$ cat src/rtl/output_arbiter_ravenoc_if.sv
// Requester/output handshake bundle for the wormhole output arbiter.
// master = requester/output-module side, slave = arbiter side.
interface output_arbiter_ravenoc_if #(
   parameter int unsigned REQ_NUM    = 4,
   parameter int unsigned FLIT_WIDTH = 34
);
   logic [REQ_NUM-1:0]            req_valid_i;
   logic [REQ_NUM-1:0]            req_head_i;
   logic [REQ_NUM-1:0]            req_tail_i;
   logic [REQ_NUM*FLIT_WIDTH-1:0] req_flit_i;
   logic [REQ_NUM-1:0]            req_ready_o;
   logic                          out_valid_o;
   logic [FLIT_WIDTH-1:0]         out_flit_o;
   logic                          out_ready_i;
   logic [REQ_NUM-1:0]            grant_o;
   logic                          busy_o;
   logic [15:0]                   pkt_cnt_o;

   modport master (
      output req_valid_i, req_head_i, req_tail_i, req_flit_i, out_ready_i,
      input  req_ready_o, out_valid_o, out_flit_o, grant_o, busy_o, pkt_cnt_o
   );

   modport slave (
      input  req_valid_i, req_head_i, req_tail_i, req_flit_i, out_ready_i,
      output req_ready_o, out_valid_o, out_flit_o, grant_o, busy_o, pkt_cnt_o
   );
endinterface

$ cat src/rtl/output_arbiter_ravenoc.sv
// Wormhole round-robin arbiter: locks one output port to a requester from
// its head flit until its tail flit is accepted.
module output_arbiter_ravenoc #(
   parameter int unsigned REQ_NUM    = 4,
   parameter int unsigned FLIT_WIDTH = 34
) (
   input logic                     clk,
   input logic                     arst,
   output_arbiter_ravenoc_if.slave bus
);
   localparam int unsigned PTR_W = (REQ_NUM > 1) ? $clog2(REQ_NUM) : 1;
   localparam int unsigned CNT_W = 16;

   typedef enum logic {IDLE = 1'b0, LOCKED = 1'b1} state_t;

   state_t                state_q, state_d;
   logic [REQ_NUM-1:0]    grant_q, grant_d;
   logic [PTR_W-1:0]      owner_q, owner_d;
   logic [PTR_W-1:0]      last_ptr_q, last_ptr_d;
   logic [CNT_W-1:0]      pkt_cnt_q, pkt_cnt_d;
   logic [REQ_NUM-1:0]    eligible;
   logic [PTR_W-1:0]      cand;
   logic                  found;
   logic                  owner_valid;
   logic                  owner_tail;
   logic [FLIT_WIDTH-1:0] owner_flit;
   logic                  xfer;

   assign eligible = bus.req_valid_i & bus.req_head_i;

   // Owner's request signals; all zero while no grant is held.
   always_comb begin
      owner_valid = 1'b0;
      owner_tail  = 1'b0;
      owner_flit  = '0;
      for (int unsigned i = 0; i < REQ_NUM; i++) begin
         if (grant_q[i]) begin
            owner_valid = bus.req_valid_i[i];
            owner_tail  = bus.req_tail_i[i];
            owner_flit  = bus.req_flit_i[i*FLIT_WIDTH +: FLIT_WIDTH];
         end
      end
   end

   assign xfer = owner_valid & bus.out_ready_i;

   // Next-state: rotating-priority pick in IDLE, release on owner's tail.
   always_comb begin
      state_d    = state_q;
      grant_d    = grant_q;
      owner_d    = owner_q;
      last_ptr_d = last_ptr_q;
      pkt_cnt_d  = pkt_cnt_q;
      cand       = '0;
      found      = 1'b0;
      unique case (state_q)
         IDLE: begin
            for (int unsigned k = 1; k <= REQ_NUM; k++) begin
               cand = PTR_W'((32'(last_ptr_q) + k) % REQ_NUM);
               if (!found && eligible[cand]) begin
                  found   = 1'b1;
                  owner_d = cand;
               end
            end
            if (found) begin
               state_d          = LOCKED;
               grant_d          = '0;
               grant_d[owner_d] = 1'b1;
            end
         end
         LOCKED: begin
            if (xfer && owner_tail) begin
               state_d    = IDLE;
               grant_d    = '0;
               last_ptr_d = owner_q;
               pkt_cnt_d  = pkt_cnt_q + CNT_W'(1);
            end
         end
         default: state_d = IDLE;
      endcase
   end

   always_ff @(posedge clk) begin
      if (!arst) begin
         state_q    <= IDLE;
         grant_q    <= '0;
         owner_q    <= '0;
         last_ptr_q <= PTR_W'(REQ_NUM - 1);
         pkt_cnt_q  <= '0;
      end else begin
         state_q    <= state_d;
         grant_q    <= grant_d;
         owner_q    <= owner_d;
         last_ptr_q <= last_ptr_d;
         pkt_cnt_q  <= pkt_cnt_d;
      end
   end

   assign bus.grant_o     = grant_q;
   assign bus.busy_o      = (state_q == LOCKED);
   assign bus.pkt_cnt_o   = pkt_cnt_q;
   assign bus.out_valid_o = owner_valid;
   assign bus.out_flit_o  = owner_flit;
   assign bus.req_ready_o = grant_q & {REQ_NUM{bus.out_ready_i}};
endmodule

$ cat src/flat_wrapper.sv
// flat-port wrapper written by rule: the top's interface ports become plain ports
module output_arbiter_ravenoc_flat 
#(
   parameter int unsigned REQ_NUM    = 4,
   parameter int unsigned FLIT_WIDTH = 34
)
  (clk, arst, bus_req_valid_i, bus_req_head_i, bus_req_tail_i, bus_req_flit_i, bus_out_ready_i, bus_req_ready_o, bus_out_valid_o, bus_out_flit_o, bus_grant_o, bus_busy_o, bus_pkt_cnt_o);
  output_arbiter_ravenoc_if #(.REQ_NUM(REQ_NUM), .FLIT_WIDTH(FLIT_WIDTH)) bus_i ();
  input logic clk;
  input logic arst;
  input wire logic [$bits(bus_i.req_valid_i)-1:0] bus_req_valid_i;
  input wire logic [$bits(bus_i.req_head_i)-1:0] bus_req_head_i;
  input wire logic [$bits(bus_i.req_tail_i)-1:0] bus_req_tail_i;
  input wire logic [$bits(bus_i.req_flit_i)-1:0] bus_req_flit_i;
  input wire logic [$bits(bus_i.out_ready_i)-1:0] bus_out_ready_i;
  output wire logic [$bits(bus_i.req_ready_o)-1:0] bus_req_ready_o;
  output wire logic [$bits(bus_i.out_valid_o)-1:0] bus_out_valid_o;
  output wire logic [$bits(bus_i.out_flit_o)-1:0] bus_out_flit_o;
  output wire logic [$bits(bus_i.grant_o)-1:0] bus_grant_o;
  output wire logic [$bits(bus_i.busy_o)-1:0] bus_busy_o;
  output wire logic [$bits(bus_i.pkt_cnt_o)-1:0] bus_pkt_cnt_o;
  assign bus_i.req_valid_i = bus_req_valid_i;
  assign bus_i.req_head_i = bus_req_head_i;
  assign bus_i.req_tail_i = bus_req_tail_i;
  assign bus_i.req_flit_i = bus_req_flit_i;
  assign bus_i.out_ready_i = bus_out_ready_i;
  assign bus_req_ready_o = bus_i.req_ready_o;
  assign bus_out_valid_o = bus_i.out_valid_o;
  assign bus_out_flit_o = bus_i.out_flit_o;
  assign bus_grant_o = bus_i.grant_o;
  assign bus_busy_o = bus_i.busy_o;
  assign bus_pkt_cnt_o = bus_i.pkt_cnt_o;
  output_arbiter_ravenoc #(.REQ_NUM(REQ_NUM), .FLIT_WIDTH(FLIT_WIDTH)) u_core (.clk(clk), .arst(arst), .bus(bus_i));
endmodule
$ cat config.mk
export PLATFORM = ihp-sg13g2
export DESIGN_NAME = output_arbiter_ravenoc_flat
export DESIGN_NICKNAME = d
export VERILOG_FILES = /design/src/rtl/output_arbiter_ravenoc_if.sv /design/src/rtl/output_arbiter_ravenoc.sv /design/src/flat_wrapper.sv
export SDC_FILE = /design/constraint.sdc
export NUM_CORES = 1
export LEC_CHECK = 0
export BUFFER_PORTS_ARGS = -buffer_cell sg13g2_buf_2
export CAP_MARGIN = 20
export CELL_PAD_IN_SITES_DETAIL_PLACEMENT = 1
export CELL_PAD_IN_SITES_GLOBAL_PLACEMENT = 1
export CORE_ASPECT_RATIO = 0.7
export CORE_MARGIN = 20
export CORE_UTILIZATION = 30
export DETAILED_ROUTE_END_ITERATION = 6
export PLACE_DENSITY_LB_ADDON = 0.25
export SKIP_LAST_GASP = 1
export SYNTH_ARGS = -nofsm -noshare
export SYNTH_HDL_FRONTEND = slang
export SYNTH_SLANG_ARGS = --single-unit
$ cat constraint.sdc
create_clock -name clk -period 2.3 [get_ports clk]
set_input_delay 0.23 -clock clk [delete_from_list [all_inputs] [get_ports clk]]
set_output_delay 0.23 -clock clk [all_outputs]
set_load 0.01 [all_outputs]
==> impl_metrics.xml <==
<?xml version="1.0" encoding="UTF-8"?>
<metrics>
  <group name="final_layout">
    <metric name="final_area" unit="mm^2">0.00668</metric>
    <metric name="layout_area_growth_over_synthesis" unit="%">51.0</metric>
    <metric name="antennaDiodeCount" unit="">0</metric>
    <metric name="drive_above_1_share" unit="">0.345</metric>
    <metric name="finalNetCount" unit="">779</metric>
    <metric name="fillerInstances" unit="">1154</metric>
    <metric name="layout.core_utilization" unit="">0.470</metric>
    <metric name="final_cell_count_no_fill" unit="">629</metric>
  </group>
  <group name="power">
    <metric name="comb_power_share" unit="">0.283</metric>
    <metric name="p_sw_frac" unit="">0.242</metric>
    <metric name="intPower" unit="mW">0.921</metric>
    <metric name="share_seq_of_total_power" unit="">0.495</metric>
    <metric name="power-per-cell-area" unit="mW/mm^2">182</metric>
    <metric name="total_switching_power" unit="mW">0.294</metric>
    <metric name="vdd.ir_drop.worst" unit="uV">1650</metric>
    <metric name="clock_power_share" unit="">0.222</metric>
    <metric name="totalPowerFinal" unit="mW">1.22</metric>
    <metric name="power.leakage" unit="nW">434</metric>
  </group>
  <group name="clocking">
    <metric name="cts_num_sinks" unit="">25</metric>
    <metric name="clock_tree_from_tritoncts" unit="">done</metric>
    <metric name="post_cts_hold_buffer_count" unit="">0</metric>
    <metric name="clk_pin_slew" unit="ns">0.03</metric>
    <metric name="htreeDepth" unit="">2</metric>
    <metric name="cts_post_setup_buffers_inserted" unit="">0</metric>
    <metric name="tritoncts.num_buffers" unit="">5</metric>
    <metric name="clock-root-buffer" unit="">buf_8</metric>
    <metric name="insertion_delay" unit="ns">0.14</metric>
    <metric name="post_cts_resize_count" unit="">0</metric>
    <metric name="ctsLongestPathBuffers" unit="">2</metric>
  </group>
  <group name="sta">
    <metric name="fanout_violations" unit="">0</metric>
    <metric name="fin_hold_ws" unit="ns">0.282</metric>
    <metric name="finalHoldViolCount" unit="">0</metric>
    <metric name="post-route-min-period" unit="ns">1.85</metric>
    <metric name="worstMarginPinSlew" unit="ns">0.323</metric>
    <metric name="rsz0062_at_grt" unit="">no</metric>
    <metric name="report.final.setup_viol" unit="">0</metric>
    <metric name="timing.setup.tns" unit="ns">0</metric>
    <metric name="timing.clock.skew" unit="ns">0.00117</metric>
    <metric name="max_clock_freq" unit="GHz">0.540</metric>
    <metric name="fin_ws" unit="ns">0.447</metric>
    <metric name="drv_slew" unit="">0</metric>
    <metric name="timing.final.crit_share" unit="">0.806</metric>
    <metric name="timing.slew.headroom" unit="">0.871</metric>
  </group>
  <group name="setup_path">
    <metric name="critical-path-slowest-cell" unit="">nor2b_1</metric>
    <metric name="path_depth" unit="">9</metric>
    <metric name="timing.critical_path.cells" unit="">buf_1 -&gt; nor2b_1 -&gt; buf_1 -&gt; buf_1 -&gt; a22oi_1 -&gt; nor2_1 -&gt; a21oi_1 -&gt; o21ai_1 -&gt; buf_2</metric>
    <metric name="setup.reg_to_reg.worst_slack" unit="ns">0.51</metric>
    <metric name="critical_path.endpoint_type" unit="">output port</metric>
    <metric name="critical_path.reg2reg.startpoint" unit="">u_core.bus.grant_o[1]</metric>
    <metric name="critPathRequiredTime" unit="ns">2.07</metric>
    <metric name="r2r_end" unit="">u_core.bus.pkt_cnt_o[12]</metric>
    <metric name="cp_top_family" unit="">buffers and inverters</metric>
    <metric name="worst_path_class_setup" unit="">reg -&gt; out</metric>
    <metric name="critical_path.startpoint_type" unit="">flip-flop</metric>
    <metric name="timing.reg2reg.worst_path_depth" unit="">8</metric>
    <metric name="timing.critical_path.slowest_cell_delay" unit="ns">0.27</metric>
    <metric name="worst-path-max-fanout" unit="">8</metric>
    <metric name="crit_top_cell" unit="">buf_1</metric>
    <metric name="cp_data_arrival_time" unit="ns">1.62</metric>
    <metric name="cp.buffers_inverters" unit="">4</metric>
  </group>
  <group name="drt">
    <metric name="wl" unit="um">18200</metric>
    <metric name="ant_nets" unit="">0</metric>
    <metric name="metal3_wirelength" unit="um">8550</metric>
    <metric name="route.detailed.drc" unit="">0</metric>
    <metric name="avgRoutedWirePerCell" unit="um">28.9</metric>
    <metric name="num_vias" unit="">3466</metric>
    <metric name="drtIter0Drc" unit="">162</metric>
    <metric name="drt-metal2-wl" unit="um">9380</metric>
    <metric name="routed_via_density" unit="">5.51</metric>
    <metric name="metal4_length" unit="um">244</metric>
    <metric name="drt_first_pass_iters" unit="">4</metric>
  </group>
  <group name="logic_synthesis">
    <metric name="synth.cell_area" unit="mm^2">0.00442</metric>
    <metric name="synth-seq-cells" unit="">25</metric>
    <metric name="synthDominantCellAreaShare" unit="">0.277</metric>
    <metric name="synth.distinct_cells" unit="">28</metric>
    <metric name="synth-warning-count" unit="">1</metric>
    <metric name="avgSynthCellArea" unit="um^2">11.7</metric>
    <metric name="synth_sequential_area_ratio" unit="">0.277</metric>
    <metric name="synth_ff_type" unit="">dfrbpq_1</metric>
    <metric name="synthTopCellsByArea" unit="">dfrbpq_1 (28%), a22oi_1 (11%), a21oi_1 (9.4%), nor2_1 (8.9%), nand2_1 (8.5%)</metric>
    <metric name="cell_type_contributing_the_most_total_cell_area_after_synthesis" unit="">dfrbpq_1</metric>
    <metric name="synth_common_cells" unit="">nor2_1 (54), nand2_1 (52), a21oi_1 (46), a22oi_1 (43), o21ai_1 (40)</metric>
    <metric name="synth_most_common_cell" unit="">nor2_1</metric>
    <metric name="synth_cells" unit="">378</metric>
  </group>
  <group name="floorplan">
    <metric name="die_h" unit="um">142</metric>
    <metric name="taps" unit="">0</metric>
    <metric name="die-width" unit="um">185</metric>
    <metric name="total_number_of_placement_rows" unit="">26</metric>
    <metric name="floorplan.core_area" unit="mm^2">0.0142</metric>
    <metric name="dieArea" unit="mm^2">0.0262</metric>
    <metric name="starting_density" unit="">0.311</metric>
    <metric name="top_level_ports" unit="">211</metric>
  </group>
  <group name="placed_design">
    <metric name="postPlaceCellArea" unit="mm^2">0.00654</metric>
    <metric name="numPlacedInstances" unit="">621</metric>
    <metric name="port_buffer_count" unit="">210</metric>
    <metric name="hpwlAfterDp" unit="um">16400</metric>
    <metric name="place_congestion" unit="">0.578</metric>
    <metric name="preCtsSetupSlack" unit="ns">0.508</metric>
  </group>
  <group name="global_routing">
    <metric name="track_usage" unit="">0.0903</metric>
    <metric name="grt_first_pass_wirelength" unit="um">26700</metric>
    <metric name="grt_max_degree" unit="">9</metric>
    <metric name="first_global_vias" unit="">3761</metric>
    <metric name="global_route.overflow_total" unit="">0</metric>
    <metric name="antenna_violations_before_repair" unit="">0</metric>
  </group>
  <group name="outcome">
    <metric name="status" unit="">complete, no violations</metric>
  </group>
  <group name="worst_hold_path">
    <metric name="worst_hold_path_type" unit="">in -&gt; reg</metric>
    <metric name="worst_hold_startpoint" unit="">arst</metric>
    <metric name="instance_count_along_the_most_critical_hold_path" unit="">2</metric>
    <metric name="min_delay_worst_endpoint" unit="">u_core.last_ptr_q[1]</metric>
  </group>
  <group name="job">
    <metric name="max_cap_viol_count" unit="">0</metric>
  </group>
</metrics>
[cells by family (layout without fill, tap and decap cells)]
family                 after synthesis  count (layout)  share of synthesized area
flip-flops                          25              25                      0.277
AND/OR/NAND/NOR                    162             162                      0.304
buffers and inverters               40             267                     0.0677
other                                1              25                    0.00164
XOR/XNOR                            15              15                     0.0493
AO/OA/AOI/OAI                      135             135                      0.300
[cell usage in the layout, fill, tap and decap left out, drive strengths merged]
cell type and n:
and3 4, a22oi 43, and4 2, buf 255, nand3 14, nand2b 5, nand3b 3, nor3 3
xnor2 6, tiehi 25, a221oi 2, inv 12, a21oi 46, a21o 4, xor2 9, dfrbpq 25
nand4 8, o21ai 40, nor2 55, and2 12, nor4 2, nor2b 2, nand2 52
[registers in the layout (all words and copies together), names as in the netlist]
signal,flops
u_core.owner_q,2
u_core.last_ptr_q,2
u_core.bus.pkt_cnt_o,16
u_core.bus.busy_o,1
u_core.bus.grant_o,4
[layout make-up]
cell class | count | area, um^2 | area share
sequential | 25 | 1220 | 0.183
clock buffer | 5 | 118 | 0.0177
multi-input combinational | 312 | 2890 | 0.433
inverter | 9 | 49.0 | 0.00734
timing repair buffer | 250 | 2200 | 0.329
clock inverter | 3 | 16.3 | 0.00245
tie | 25 | 181 | 0.0272
[worst register-to-register path, stage by stage (launching register included)]
cell and delay, ns:
dfrbpq_1 0.20, buf_1 0.16, a21oi_1 0.09, a221oi_1 0.27, a22oi_1 0.21, nor4_2 0.32, nand4_1 0.21, xor2_1 0.13
nor2_1 0.06
[power groups by stage]
stage                     clock (mW)  combinational [mW]  sequential (mW)
after global routing           0.290               0.377            0.603
after detailed placement           0               0.342            0.608
after floorplan                    0               0.151            0.606
final                          0.270               0.344            0.602
after CTS                      0.278               0.343            0.602
after global placement             0               0.334            0.607
[per-layer routing]
layer / vias to the layer above / share of wire / track usage
Metal1: 1831 / - / -
Metal3: 24 / 0.47 / 0.149
Metal2: 1611 / 0.52 / 0.220
Metal5: - / 0 / 0
Metal4: 0 / 0.013 / 0
[how the worst max path moves through the flow]
stage	endpoint	start
2_1_floorplan	u_core.bus.pkt_cnt_o[12]	u_core.bus.grant_o[2]
3_3_place_gp	u_core.bus.pkt_cnt_o[12]	u_core.bus.grant_o[1]
3_5_place_dp	u_core.bus.pkt_cnt_o[12]	u_core.bus.grant_o[1]
4_1_cts	bus_out_flit_o[9]	u_core.bus.grant_o[1]
5_1_grt	bus_out_flit_o[9]	u_core.bus.grant_o[1]
6_report	bus_out_flit_o[9]	u_core.bus.grant_o[1]
(Power assumes the default switching activity.)
